===== config.mk =====
export PLATFORM = ihp-sg13g2
export DESIGN_NAME = seq_table_loader
export DESIGN_NICKNAME = d
export VERILOG_FILES = /design/src/rtl/seq_table_loader.sv
export SDC_FILE = /design/constraint.sdc
export NUM_CORES = 1
export LEC_CHECK = 0
export BUFFER_PORTS_ARGS = -buffer_cell sg13g2_buf_2
export CAP_MARGIN = 25
export CORE_MARGIN = 20
export CORE_UTILIZATION = 35
export CTS_CLUSTER_DIAMETER = 60
export DETAILED_ROUTE_END_ITERATION = 8
export PLACE_DENSITY = 0.63
export SKIP_LAST_GASP = 1
export SYNTH_ARGS = -nofsm -noshare
export SYNTH_HDL_FRONTEND = slang
export SYNTH_SLANG_ARGS = --single-unit

===== constraint.sdc =====
create_clock -name clk_i -period 3.35 [get_ports clk_i]
set_clock_uncertainty 0.2 [all_clocks]
set_input_delay 0.1675 -clock clk_i [delete_from_list [all_inputs] [get_ports clk_i]]
set_output_delay 0.1675 -clock clk_i [all_outputs]
set_load 0.05 [all_outputs]

===== src/rtl/seq_table_loader.sv =====
// Streams a sequencer table from a valid/ready word source into the sequencer
// table write port: clear pulse, paced data strobes, then a length commit.
module seq_table_loader #(
  parameter int MAX_WORDS = 4096,
  parameter int WSTB_GAP  = 0,
  parameter int TIMEOUT   = 65535
) (
  input  logic        clk_i,
  input  logic        reset_i,
  input  logic        load_start_i,
  input  logic [15:0] load_length_i,
  input  logic        abort_i,
  input  logic [31:0] s_data_i,
  input  logic        s_valid_i,
  output logic        s_ready_o,
  output logic        TABLE_START_o,
  output logic [31:0] TABLE_DATA_o,
  output logic        TABLE_WSTB_o,
  output logic [15:0] TABLE_LENGTH_o,
  output logic        TABLE_LENGTH_WSTB_o,
  output logic        busy_o,
  output logic        done_o,
  output logic [1:0]  error_o,
  output logic [15:0] words_o
);

  localparam logic [16:0] MAX_LEN    = 17'(MAX_WORDS);
  localparam logic [3:0]  GAP_INIT   = 4'(WSTB_GAP);
  localparam logic [15:0] TIMEOUT_M1 = 16'(TIMEOUT - 1);
  localparam logic        TIMEOUT_EN = (TIMEOUT != 0) ? 1'b1 : 1'b0;

  localparam logic [1:0] ERR_NONE    = 2'd0;
  localparam logic [1:0] ERR_LENGTH  = 2'd1;
  localparam logic [1:0] ERR_ABORT   = 2'd2;
  localparam logic [1:0] ERR_TIMEOUT = 2'd3;

  typedef enum logic [1:0] {
    IDLE   = 2'd0,
    START  = 2'd1,
    LOAD   = 2'd2,
    COMMIT = 2'd3
  } state_t;

  state_t      state_r;
  logic [15:0] len_r;
  logic [15:0] words_r;
  logic [3:0]  gap_cnt_r;
  logic [15:0] stall_cnt_r;
  logic        start_r;
  logic [31:0] data_r;
  logic        wstb_r;
  logic [15:0] length_r;
  logic        length_wstb_r;
  logic        busy_r;
  logic        done_r;
  logic [1:0]  error_r;

  logic        ready_s;
  logic        handshake_s;
  logic        stall_hit_s;
  logic [15:0] words_next_s;

  // A table must be whole lines (4 words), non-empty and fit the sequencer.
  function automatic logic length_ok(input logic [15:0] len);
    return (len != 16'd0) && (len[1:0] == 2'b00) && ({1'b0, len} <= MAX_LEN);
  endfunction

  // Source is ready only in LOAD once the strobe gap has drained; abort vetoes the word.
  always_comb begin
    ready_s = 1'b0;
    if ((state_r == LOAD) && (gap_cnt_r == 4'd0) && !abort_i) begin
      ready_s = 1'b1;
    end else begin
      ready_s = 1'b0;
    end
  end

  assign handshake_s  = s_valid_i & ready_s;
  assign words_next_s = words_r + 16'd1;
  assign stall_hit_s  = TIMEOUT_EN & (stall_cnt_r == TIMEOUT_M1);

  // Load sequencer: one-cycle strobes default low and are raised only on the cycle they apply.
  always_ff @(posedge clk_i) begin
    if (!reset_i) begin
      state_r       <= IDLE;
      len_r         <= 16'd0;
      words_r       <= 16'd0;
      gap_cnt_r     <= 4'd0;
      stall_cnt_r   <= 16'd0;
      start_r       <= 1'b0;
      data_r        <= 32'd0;
      wstb_r        <= 1'b0;
      length_r      <= 16'd0;
      length_wstb_r <= 1'b0;
      busy_r        <= 1'b0;
      done_r        <= 1'b0;
      error_r       <= ERR_NONE;
    end else begin
      start_r       <= 1'b0;
      wstb_r        <= 1'b0;
      length_wstb_r <= 1'b0;
      done_r        <= 1'b0;
      if (gap_cnt_r != 4'd0) begin
        gap_cnt_r <= gap_cnt_r - 4'd1;
      end
      case (state_r)
        IDLE: begin
          if (load_start_i) begin
            if (length_ok(load_length_i)) begin
              len_r       <= load_length_i;
              words_r     <= 16'd0;
              error_r     <= ERR_NONE;
              gap_cnt_r   <= 4'd0;
              stall_cnt_r <= 16'd0;
              start_r     <= 1'b1;
              busy_r      <= 1'b1;
              state_r     <= START;
            end else begin
              error_r <= ERR_LENGTH;
            end
          end
        end
        START: begin
          if (abort_i) begin
            error_r <= ERR_ABORT;
            busy_r  <= 1'b0;
            state_r <= IDLE;
          end else begin
            state_r <= LOAD;
          end
        end
        LOAD: begin
          if (abort_i) begin
            error_r <= ERR_ABORT;
            busy_r  <= 1'b0;
            state_r <= IDLE;
          end else if (handshake_s) begin
            data_r      <= s_data_i;
            wstb_r      <= 1'b1;
            words_r     <= words_next_s;
            gap_cnt_r   <= GAP_INIT;
            stall_cnt_r <= 16'd0;
            // The commit strobe lands together with the final data strobe.
            if (words_next_s == len_r) begin
              length_r      <= words_next_s;
              length_wstb_r <= 1'b1;
              done_r        <= 1'b1;
              state_r       <= COMMIT;
            end
          end else if (stall_hit_s) begin
            error_r <= ERR_TIMEOUT;
            busy_r  <= 1'b0;
            state_r <= IDLE;
          end else begin
            stall_cnt_r <= stall_cnt_r + 16'd1;
          end
        end
        COMMIT: begin
          busy_r  <= 1'b0;
          state_r <= IDLE;
        end
        default: begin
          busy_r  <= 1'b0;
          state_r <= IDLE;
        end
      endcase
    end
  end

  assign s_ready_o           = ready_s;
  assign TABLE_START_o       = start_r;
  assign TABLE_DATA_o        = data_r;
  assign TABLE_WSTB_o        = wstb_r;
  assign TABLE_LENGTH_o      = length_r;
  assign TABLE_LENGTH_WSTB_o = length_wstb_r;
  assign busy_o              = busy_r;
  assign done_o              = done_r;
  assign error_o             = error_r;
  assign words_o             = words_r;

endmodule


==> metrics.md, run 1 <==
| Metric | Value |
|---|---|
| Outcome | finished with violations |
| Failing checks | max-fanout violations |
| Crit path DAT | 2.69 ns |
| Drt wl/cell | ~25 µm |
| # Taps | 0 |
| Distinct cell type count after synthesis | 35 |
| Std-Cell Rows | 46 |
| # setup viols final | 0 |
| Post-Syn Area | 0.01107 mm² |
| Root buffer cell | buf_8 |
| Worst rel slew slack | a little over 80% |
| First-pass GRT wire length | slightly below 40 mm |
| Pre-antenna DRT Iters | 4 |
| Initial Utilization | around 36% |
| Crit Path Max Fanout | 8 |
| Leak pwr | between 1000 and 1500 nW |
| Yosys reg bits | about 110 |
| Nets@finish | between 1000 and 1500 |
| Critical path's top delay family | simple AND/OR/NAND/NOR gates |
| Avg Vias per Cell | approximately 5.6 |
| Metal4 global-route usage | 0% |
| CP Capture Type | flop |
| Grt total ovfl | 0 |
| Worst-Margin Slew | 0.4301 ns |
| Util after Layout | about 46% |
| Most used cell, CP | buf_1 |
| Max-cap viol count | 0 |
| Synth-to-layout area growth | 27.56% |
| Port buffer count | 124 |
| Initial drt markers | roughly 220 |
| Metal2 GRT Util | 17.50% |
| DIE AREA | roughly 0.047 mm² |
| Hold crit path type | primary input to flop |
| Post-layout instance area | 0.01412 mm² |
| Most Used Layer, Global Route | Metal2 |
| Layout cell share with drive strength beyond 1 | approximately 15% |
| R2R setup slack | 0.65 ns |
| Power Total | 0.002948 W |
| PostCTS Resize Cnt | 0 |
| I/O pins | between 100 and 150 |
| All-Layer GR Usage | 7.148% |
| Setup Fix Bufs, Post-CTS | 0 |
| Crit path time final | 2.701 ns |
| # H-tree levels | 4 |
| Critical path class | flop to flop |
| Fin. Hold Viols | 0 |
| Clk buf depth | 2 |
| Fin crit share | 80.64% |
| Worst setup endpoint | stall_cnt_r[12] |
| CTS tree | done |
| Later-pin clock latency in the skew report | between 0.3 and 0.4 ns |
| Cells on worst reg2reg path | 11 |
| Initial antenna violation count | 0 |
| Critical path launch point type | flop |
| Critical path depth in cells | 11 |
| # fillers | approximately 1900 |
| CP cell instances | and3_1, nand3_1, nor3_2, xor2_1, a221oi_1, or4_1, buf_1, buf_1, buf_1, nand4_1, nand2b_1 |
| Vias in the first global route | around 5700 |
| Worst r2r src | words_o[2] |
| Die Y | roughly 220 µm |
| Post-synthesis sequential area ratio | 47.81% |
| Core area | 0.03088 mm² |
| GPL Wtd Cong | 0.5630 |
| Residual DRC | 0 |
| CTS buffer count | 17 |
| Max-fanout violation count | 1 |
| Vias | 5582 |
| TritonCTS sink count | between 100 and 150 |
| Largest net degree at the start of global routing | 17 |
| Cell at the slowest stage of the critical path | nand3_1 |
| Placed cell area | around 0.013 mm² |
| CP max stage delay | 0.36 ns |
| Post-Syn Instances | ~710 |
| Die W | roughly 220 µm |
| R2R Path End | stall_cnt_r[12] |
| Pwr dens | between 200 and 250 mW/mm² |
| Worst EP required | around 3.3 ns |
| GRT Metal3 Usage | 11.72% |
| CP startpoint | words_o[2] |
| Antenna Nets Post-Route | 0 |
| VDD IR max | approximately 5000 µV |
| Critical path buffer and inverter count | 3 |
| Fin Setup TNS | 0 ns |
| Fmax | approximately 0.37 GHz |
| Clock Pin Slew Worst Setup and Hold Paths | roughly 0.03 ns |
| Syn. warnings | 1 |
| ANT cells | 0 |
| Syn_area_per_cell | 15.63 µm² |
| RSZ-0062 raised after global routing | false |
| Most frequent cells in the layout | nand2_1 (125), buf_2 (125), dfrbpq_1 (108), tiehi (108), a21oi_1 (94) |
| Final max-slew violation count | 0 |
| Drt total wl | between 20 and 30 mm |
| HPWL after DPL | roughly 19 mm |
==> cell type report <==
cell class / count / area, µm² / share of cell area (%)
flip-flops and latches: 108 / 5291 / 37.48
multi-input cells: 517 / 4919 / 34.85
inverters: 19 / 103.4 / 0.7327
clock inverters: 4 / 21.77 / 0.1542
repair buffers: 221 / 2248 / 15.93
tie cells: 108 / 783.8 / 5.553
clock buffers: 17 / 749.3 / 5.308
==> worst min-delay path, stage by stage <==
cell     delay [ns]
buf_2          0.07
o21ai_1        0.08
o21ai_1        0.05
a21oi_1        0.08
nor3_1         0.05
==> cell usage after synthesis <==
library cell | count | area share, %
nand2_1 | 125 | 8.2
dfrbpq_1 | 108 | 48
a21oi_1 | 94 | 7.7
buf_1 | 35 | 2.3
nor2_1 | 35 | 2.3
and2_1 | 28 | 2.3
nand2b_1 | 24 | 2.0
o21ai_1 | 24 | 2.0
nor3_1 | 22 | 1.8
nand4_1 | 21 | 2.1
inv_1 | 19 | 0.93
nand3_1 | 19 | 1.6
xnor2_1 | 19 | 2.5
nor2b_1 | 18 | 1.5
and3_1 | 12 | 1.4
buf_8 | 12 | 2.6
buf_2 | 10 | 0.82
nor4_1 | 10 | 0.98
mux2_1 | 9 | 1.5
a21o_1 | 8 | 0.92
or2_1 | 8 | 0.66
nand3b_1 | 7 | 0.80
a221oi_1 | 6 | 0.79
and4_1 | 6 | 0.79
xor2_1 | 6 | 0.79
buf_4 | 5 | 0.66
a21oi_2 | 3 | 0.39
a22oi_1 | 3 | 0.29
nor2_2 | 3 | 0.30
nor3_2 | 2 | 0.30
nor4_2 | 2 | 0.39
or4_1 | 2 | 0.26
buf_16 | 1 | 0.41
or3_1 | 1 | 0.11
tiehi | 1 | 0.066
==> routing by layer <==
| metal | part of all wire, % | wire length [µm] |
|---|---|---|
| Metal2 | 51 | 12810 |
| Metal3 | 46 | 11660 |
| Metal4 | 3.2 | 798 |
| Metal5 | 0 | 0 |
==> cell families after synthesis <==
family                    share of synthesized area (%)
AOI/OAI and AO/OA                                 12.07
buffers and inverters                             7.673
DFF                                               47.81
xor gates and xnor gates                          3.279
muxes                                             1.476
other                                           0.06559
and+or+nand+nor                                   27.63
==> repair_timing <==
| item | 4_1_cts | 5_1_grt |
|---|---|---|
| hold buffers | 46 | 0 |
| hold endpoints to repair | 47 | 0 |
| setup endpoints to repair | 0 | 0 |
==> worst min-delay path by stage <==
stage                 start     endpoint  slack (ns)  cells past startpoint
2_1_floorplan      len_r[0]     len_r[0]        0.06                      1
3_3_place_gp       len_r[0]     len_r[0]        0.07                      1
3_5_place_dp       len_r[0]     len_r[0]        0.08                      1
4_1_cts        load_start_i   error_o[0]       0.003                      5
5_1_grt           s_valid_i  words_o[11]        0.02                      5
6_report       load_start_i   error_o[0]        0.03                      5
==> flip-flops by register name (all words and copies together) (netlist names) <==
register and count:
TABLE_DATA_o 32, TABLE_LENGTH_o 16, len_r 16, stall_cnt_r 16, words_o 16, gap_cnt_r 4
error_o 2, state_r 2, TABLE_START_o 1, TABLE_WSTB_o 1, busy_o 1, done_o 1
==> power by group <==
group | switching (W) | total [W] | internal, W
Clock | 0.000381 | 0.00110 | 0.000719
Combinational | 0.0000488 | 0.0000990 | 0.0000501
Sequential | 0.000000773 | 0.00175 | 0.00175
Total | 0.000430 | 0.00295 | 0.00252
==> through the flow <==
stage / worst slack (ns) / instances / hold WS [ns]
6_report: 0.6486 / 994 / 0.02749
5_1_grt: 0.4299 / 994 / 0.01873
4_1_cts: 0.6406 / 994 / 0.003294
3_5_place_dp: 0.6426 / 927 / 0.07536
3_3_place_gp: 0.7508 / 927 / 0.07440
2_1_floorplan: 1.219 / 815 / 0.06283
Power figures use the tool's default switching activity.
==> inputs of run 2 (changes only) <==
Clock period 3.35 ns to 2.78 ns, I/O delays scaled along.
==> metrics.md, run 2 (synthesis results as in run 1) <==
| Metric | Value |
|---|---|
| Sw power | slightly above 0.0005 W |
| PostCTS Resize Cnt | 0 |
| Die Y | approximately 220 µm |
| Comb power frac | under 10% |
| Worst hold stages | 1 |
| Origin of the worst min-delay path | len_r[14] |
| Crit path time final | roughly 2.4 ns |
| Std-Cell Rows | 46 |
| Worst EP required | 2.76 ns |
| Leak pwr | between 1000 and 1500 nW |
| Most frequent cells in the layout | buf_2 (127), nand2_1 (125), dfrbpq_1 (108), tiehi (108), a21oi_1 (94) |
| Vias in the first global route | roughly 5800 |
| Initial Utilization | around 36% |
| Destination of the worst hold path | len_r[14] |
| CP startpoint | words_o[3] |
| Layout cell share with drive strength beyond 1 | 15.34% |
| Outcome | finished with violations |
| CTS tree | done |
| Cells on worst reg2reg path | 10 |
| Nets@finish | between 1000 and 1500 |
| Clock share of power | about 37% |
| Fin. Hold Viols | 0 |
| Critical path's top delay family | simple AND/OR/NAND/NOR gates |
| Fmax | 0.4158 GHz |
| Fin crit share | a little under 90% |
| First-pass GRT wire length | ~38 mm |
| # Taps | 0 |
| Max-fanout violation count | 1 |
| Switching Share | 14.50% |
| # setup viols final | 0 |
| DIE AREA | ~0.047 mm² |
| Post-layout instance area | about 0.014 mm² |
| VDD IR max | about 12000 µV |
| Setup Fix Bufs, Post-CTS | 0 |
| Critical path launch point type | flop |
| GPL Wtd Cong | roughly 0.56 |
| Initial drt markers | about 170 |
| Critical path buffer and inverter count | 2 |
| CP max stage delay | ~0.33 ns |
| Placed cell area | 0.01264 mm² |
| CTS buffer count | 17 |
| Clk buf depth | 2 |
| Root buffer cell | buf_8 |
| CP Capture Type | flop |
| Worst rel slew slack | between 80% and 90% |
| Failing checks | max-fanout violations |
| I/O pins | between 100 and 150 |
| R2R Path End | stall_cnt_r[0] |
| Later-pin clock latency in the skew report | 0.30 ns |
| Crit Path Max Fanout | 8 |
| Largest net degree at the start of global routing | 17 |
| Antenna Nets Post-Route | 0 |
| Crit path DAT | roughly 2.4 ns |
| All-Layer GR Usage | approximately 7% |
| Vias | about 5500 |
| Pwr dens | 249.4 mW/mm² |
| CP cell instances | nand4_1, xnor2_1, a221oi_1, nor4_1, nand4_1, or4_1, buf_1, buf_1, a21oi_1, mux2_1 |
| Most common cell after layout, fill and taps aside | buf_2 |
| Drt total wl | around 25 mm |
| Avg Vias per Cell | 5.510 |
| Drt wl/cell | between 20 and 25 µm |
| ANT cells | 0 |
| HPWL after DPL | between 15 and 20 mm |
| Core area | between 0.03 and 0.04 mm² |
| Die W | ~220 µm |
| # H-tree levels | 4 |
| # fillers | between 1500 and 2000 |
| Max FFs per register | 32 |
| Pre-antenna DRT Iters | 4 |
| Critical path class | flop to flop |
| Worst r2r src | words_o[3] |
| Initial antenna violation count | 0 |
| Grt total ovfl | 0 |
| Port buffer count | about 120 |
| Clock Pin Slew Worst Setup and Hold Paths | approximately 0.030 ns |
| TritonCTS sink count | about 110 |
| Worst-Margin Slew | about 0.35 ns |
| Fin Setup TNS | 0 ns |
| R2R setup slack | around 0.37 ns |
| Max-cap viol count | 0 |
| Cell at the slowest stage of the critical path | nand4_1 |
| P_int | 0.003033 W |
| Seq pwr share | 59.3% |
| Residual DRC | 0 |
| Hold crit path type | flop to flop |
| Synth-to-layout area growth | 28.58% |
| Final max-slew violation count | 0 |
| RSZ-0062 raised after global routing | false |
==> run 2: worst max path at each step <==
stage               cells after the start              end  slack, ns
floorplan                              13       error_o[1]       0.65
detailed placement                     10   stall_cnt_r[4]       0.41
CTS                                    10   stall_cnt_r[0]       0.39
finish                                 10   stall_cnt_r[0]       0.37
global placement                       10   stall_cnt_r[4]       0.50
global route                           10  stall_cnt_r[13]       0.21
==> run 2: layer usage <==
metal	up-vias	GRT usage, %	wire (µm)
Metal5	-	0	0
Metal2	2513	16.65	12820
Metal1	2956	-	-
Metal3	63	11.84	11620
Metal4	0	0	442
==> run 2: cell type report <==
type	instances	area (µm²)	share of cell area (%)
Sequential cell	108	5291	37.18
Multi-Input combinational cell	517	4919	34.57
Timing Repair Buffer	231	2361	16.59
Tie cell	108	783.8	5.509
Clock buffer	17	749.3	5.267
Inverter	19	103.4	0.7269
Clock inverter	4	21.77	0.1530
==> run 2: power by group through the flow <==
stage / clock network, W / logic [W] / registers (W)
6_report: 0.00132 / 0.000121 / 0.00211
2_1_floorplan: 0 / 0.0000352 / 0.00213
5_1_grt: 0.00141 / 0.000133 / 0.00210
3_3_place_gp: 0 / 0.0000763 / 0.00213
3_5_place_dp: 0 / 0.0000764 / 0.00213
4_1_cts: 0.00135 / 0.000118 / 0.00210
==> run 2: metrics by stage <==
step                      instances  worst slack (ns)  total power [W]  hold WS, ns  utilization (%)
final                          1004            0.3750         0.003548      0.08342            46.08
after global routing           1004            0.2119         0.003642       0.1019            46.08
after CTS                      1004            0.3892         0.003573      0.08105            46.08
after detailed placement        933            0.4149         0.002202      0.07997            40.93
after global placement          933            0.5006         0.002202      0.07669            40.93
after floorplan                 815            0.6494         0.002163      0.04940                -
==> run 2: timing repair <==
action | CTS | global route
endpoints found under the setup margin | 0 | 0
hold buffers | 50 | 0
hold endpoints to repair | 52 | 0
==> run 2: worst reg2reg max path, delay by kind of cell, from the launching register on <==
kind	cells	stage delay (ns)
xor+xnor	1	0.19
buf+inv	2	0.31
mux	1	0.11
simple gates	4	0.97
flops	1	0.27
compound gates	2	0.23
==> inputs of run 3 (changes only) <==
Settings changed: CAP_MARGIN 25 to 20.
Clock period 2.78 ns to 3.05 ns, I/O delays scaled along.
==> metrics.md, run 3 (synthesis results as in run 1) <==
| Metric | Value |
|---|---|
| Outcome | finished with violations |
| Failing checks | max-fanout violations |
| Vias | about 5600 |
| Initial Utilization | a little over a third |
| Non-Filler Instances | ~1000 |
| Avg Vias per Cell | approximately 5.6 |
| Vias in the first global route | about 5800 |
| Crit Path Max Fanout | 8 |
| PostCTS Resize Cnt | 0 |
| Drt total wl | between 20 and 25 mm |
| CTS buffer count | 17 |
| Std-Cell Rows | 46 |
| Critical path launch point type | flop |
| Max-cap viol count | 0 |
| GPL Wtd Cong | roughly 0.56 |
| CTS Hold Bufs | 48 |
| Most used cell, CP | buf_1 |
| P_int | approximately 0.0028 W |
| Comb power frac | approximately 3.4% |
| Critical path buffer and inverter count | 4 |
| VDD IR max | ~4500 µV |
| Antenna Nets Post-Route | 0 |
| Clock share of power | between 30 and 40% |
| Pre-antenna DRT Iters | 4 |
| Worst-Margin Slew | approximately 0.47 ns |
| HPWL after DPL | 19.31 mm |
| Dpl cells | 929 |
| Max FFs per register | 32 |
| ANT cells | 0 |
| Crit path DAT | around 2.6 ns |
| CP cell instances | buf_1, nand3_1, nor2_2, buf_1, a21oi_1, a21oi_1, nand4_1, or4_1, buf_1, buf_1, nand3_1, mux2_1 |
| Fin. Hold Viols | 0 |
| Die W | about 220 µm |
| Critical path's top delay family | simple AND/OR/NAND/NOR gates |
| Seq pwr share | slightly below 60% |
| DIE AREA | between 0.04 and 0.05 mm² |
| Fin crit share | between 80% and 90% |
| Leak pwr | roughly 1100 nW |
| Initial drt markers | roughly 290 |
| Root buffer cell | buf_8 |
| # H-tree levels | 4 |
| Residual DRC | 0 |
| CP Capture Type | flop |
| Most frequent cells in the layout | nand2_1 (125), buf_2 (125), dfrbpq_1 (108), tiehi (108), a21oi_1 (94) |
| Fmax | 0.3895 GHz |
| Fin Setup TNS | 0 ns |
| Cell at the slowest stage of the critical path | or4_1 |
| Grt total ovfl | 0 |
| Worst rel slew slack | approximately four fifths |
| All-Layer GR Usage | between 7 and 8% |
| RSZ-0062 raised after global routing | false |
| Clock Pin Slew Worst Setup and Hold Paths | around 0.030 ns |
| Clk buf depth | 2 |
| Port buffer count | 124 |
| Final max-slew violation count | 0 |
| Largest net degree at the start of global routing | 17 |
| Hold crit path type | primary input to flop |
| Switching Share | ~14% |
| I/O pins | approximately 130 |
| Pwr dens | roughly 230 mW/mm² |
| Synth-to-layout area growth | 27.99% |
| Core area | between 0.03 and 0.04 mm² |
| TritonCTS sink count | about 110 |
| Worst EP required | 3.04 ns |
| Sw power | between 0.0004 and 0.0005 W |
| Drt wl/cell | 25.02 µm |
| Die Y | around 220 µm |
| Later-pin clock latency in the skew report | approximately 0.3 ns |
| Initial antenna violation count | 0 |
| First-pass GRT wire length | ~39 mm |
| Nets@finish | 1049 |
| Crit path time final | around 2.6 ns |
| CP max stage delay | between 0.3 and 0.4 ns |
| # Taps | 0 |
| Max-fanout violation count | 1 |
| Critical path class | flop to flop |
| Layout cell share with drive strength beyond 1 | roughly 15% |
| Setup Fix Bufs, Post-CTS | 0 |
| # setup viols final | 0 |
| CTS tree | done |
run 3: worst paths after layout:
kind / start / to / slack, ns / cells past startpoint
worst max-delay path: words_o[0] / stall_cnt_r[4] / 0.48 / 12
worst min register to register: len_r[14] / len_r[14] / 0.08 / 1
worst max register to register: words_o[0] / stall_cnt_r[4] / 0.48 / 12
worst min-delay path: load_length_i[13] / len_r[12] / 0.02 / 4
run 3: stage by stage:
| stage | util [%] | worst slack, ns | area (µm²) | total power, W | hold slack, ns |
|---|---|---|---|---|---|
| after floorplan | - | 0.9194 | 11840 | 0.001971 | 0.06283 |
| after global placement | 40.83 | 0.5403 | 12610 | 0.002008 | 0.07470 |
| after detailed placement | 40.83 | 0.5138 | 12610 | 0.002008 | 0.07576 |
| after CTS | 45.86 | 0.5213 | 14160 | 0.003252 | 0.02220 |
| after global routing | 45.86 | 0.3361 | 14160 | 0.003316 | 0.04854 |
| final | 45.86 | 0.4827 | 14160 | 0.003223 | 0.02114 |
run 3: area by class of cell:
| type | instances | area, µm² |
|---|---|---|
| Fill cell | 1853 | 16720 |
| Sequential cell | 108 | 5291 |
| Multi-Input combinational cell | 517 | 4919 |
| Timing Repair Buffer | 225 | 2295 |
| Tie cell | 108 | 783.8 |
| Clock buffer | 17 | 749.3 |
| Inverter | 19 | 103.4 |
| Clock inverter | 4 | 21.77 |
run 3: metal layers:
metal	vias up	wire length [µm]	track usage, %
Metal5	-	0	0
Metal4	0	706	0.1850
Metal2	2544	12830	17.24
Metal1	2958	-	-
Metal3	113	11440	11.60
run 3: worst min-delay path, delay by kind of cell:
| family | cells | cell delay (ns) |
|---|---|---|
| buffers and inverters | 1 | 0.05 |
| AOI/OAI and AO/OA | 1 | 0.08 |
| and+or+nand+nor | 2 | 0.20 |
run 3: power groups by stage:
stage / sequential (W) / combinational [W] / clock, W
global placement: 0.00194 / 0.0000703 / 0
floorplan: 0.00194 / 0.0000321 / 0
global route: 0.00192 / 0.000121 / 0.00128
detailed placement: 0.00194 / 0.0000706 / 0
CTS: 0.00192 / 0.000107 / 0.00123
finish: 0.00192 / 0.000110 / 0.00119
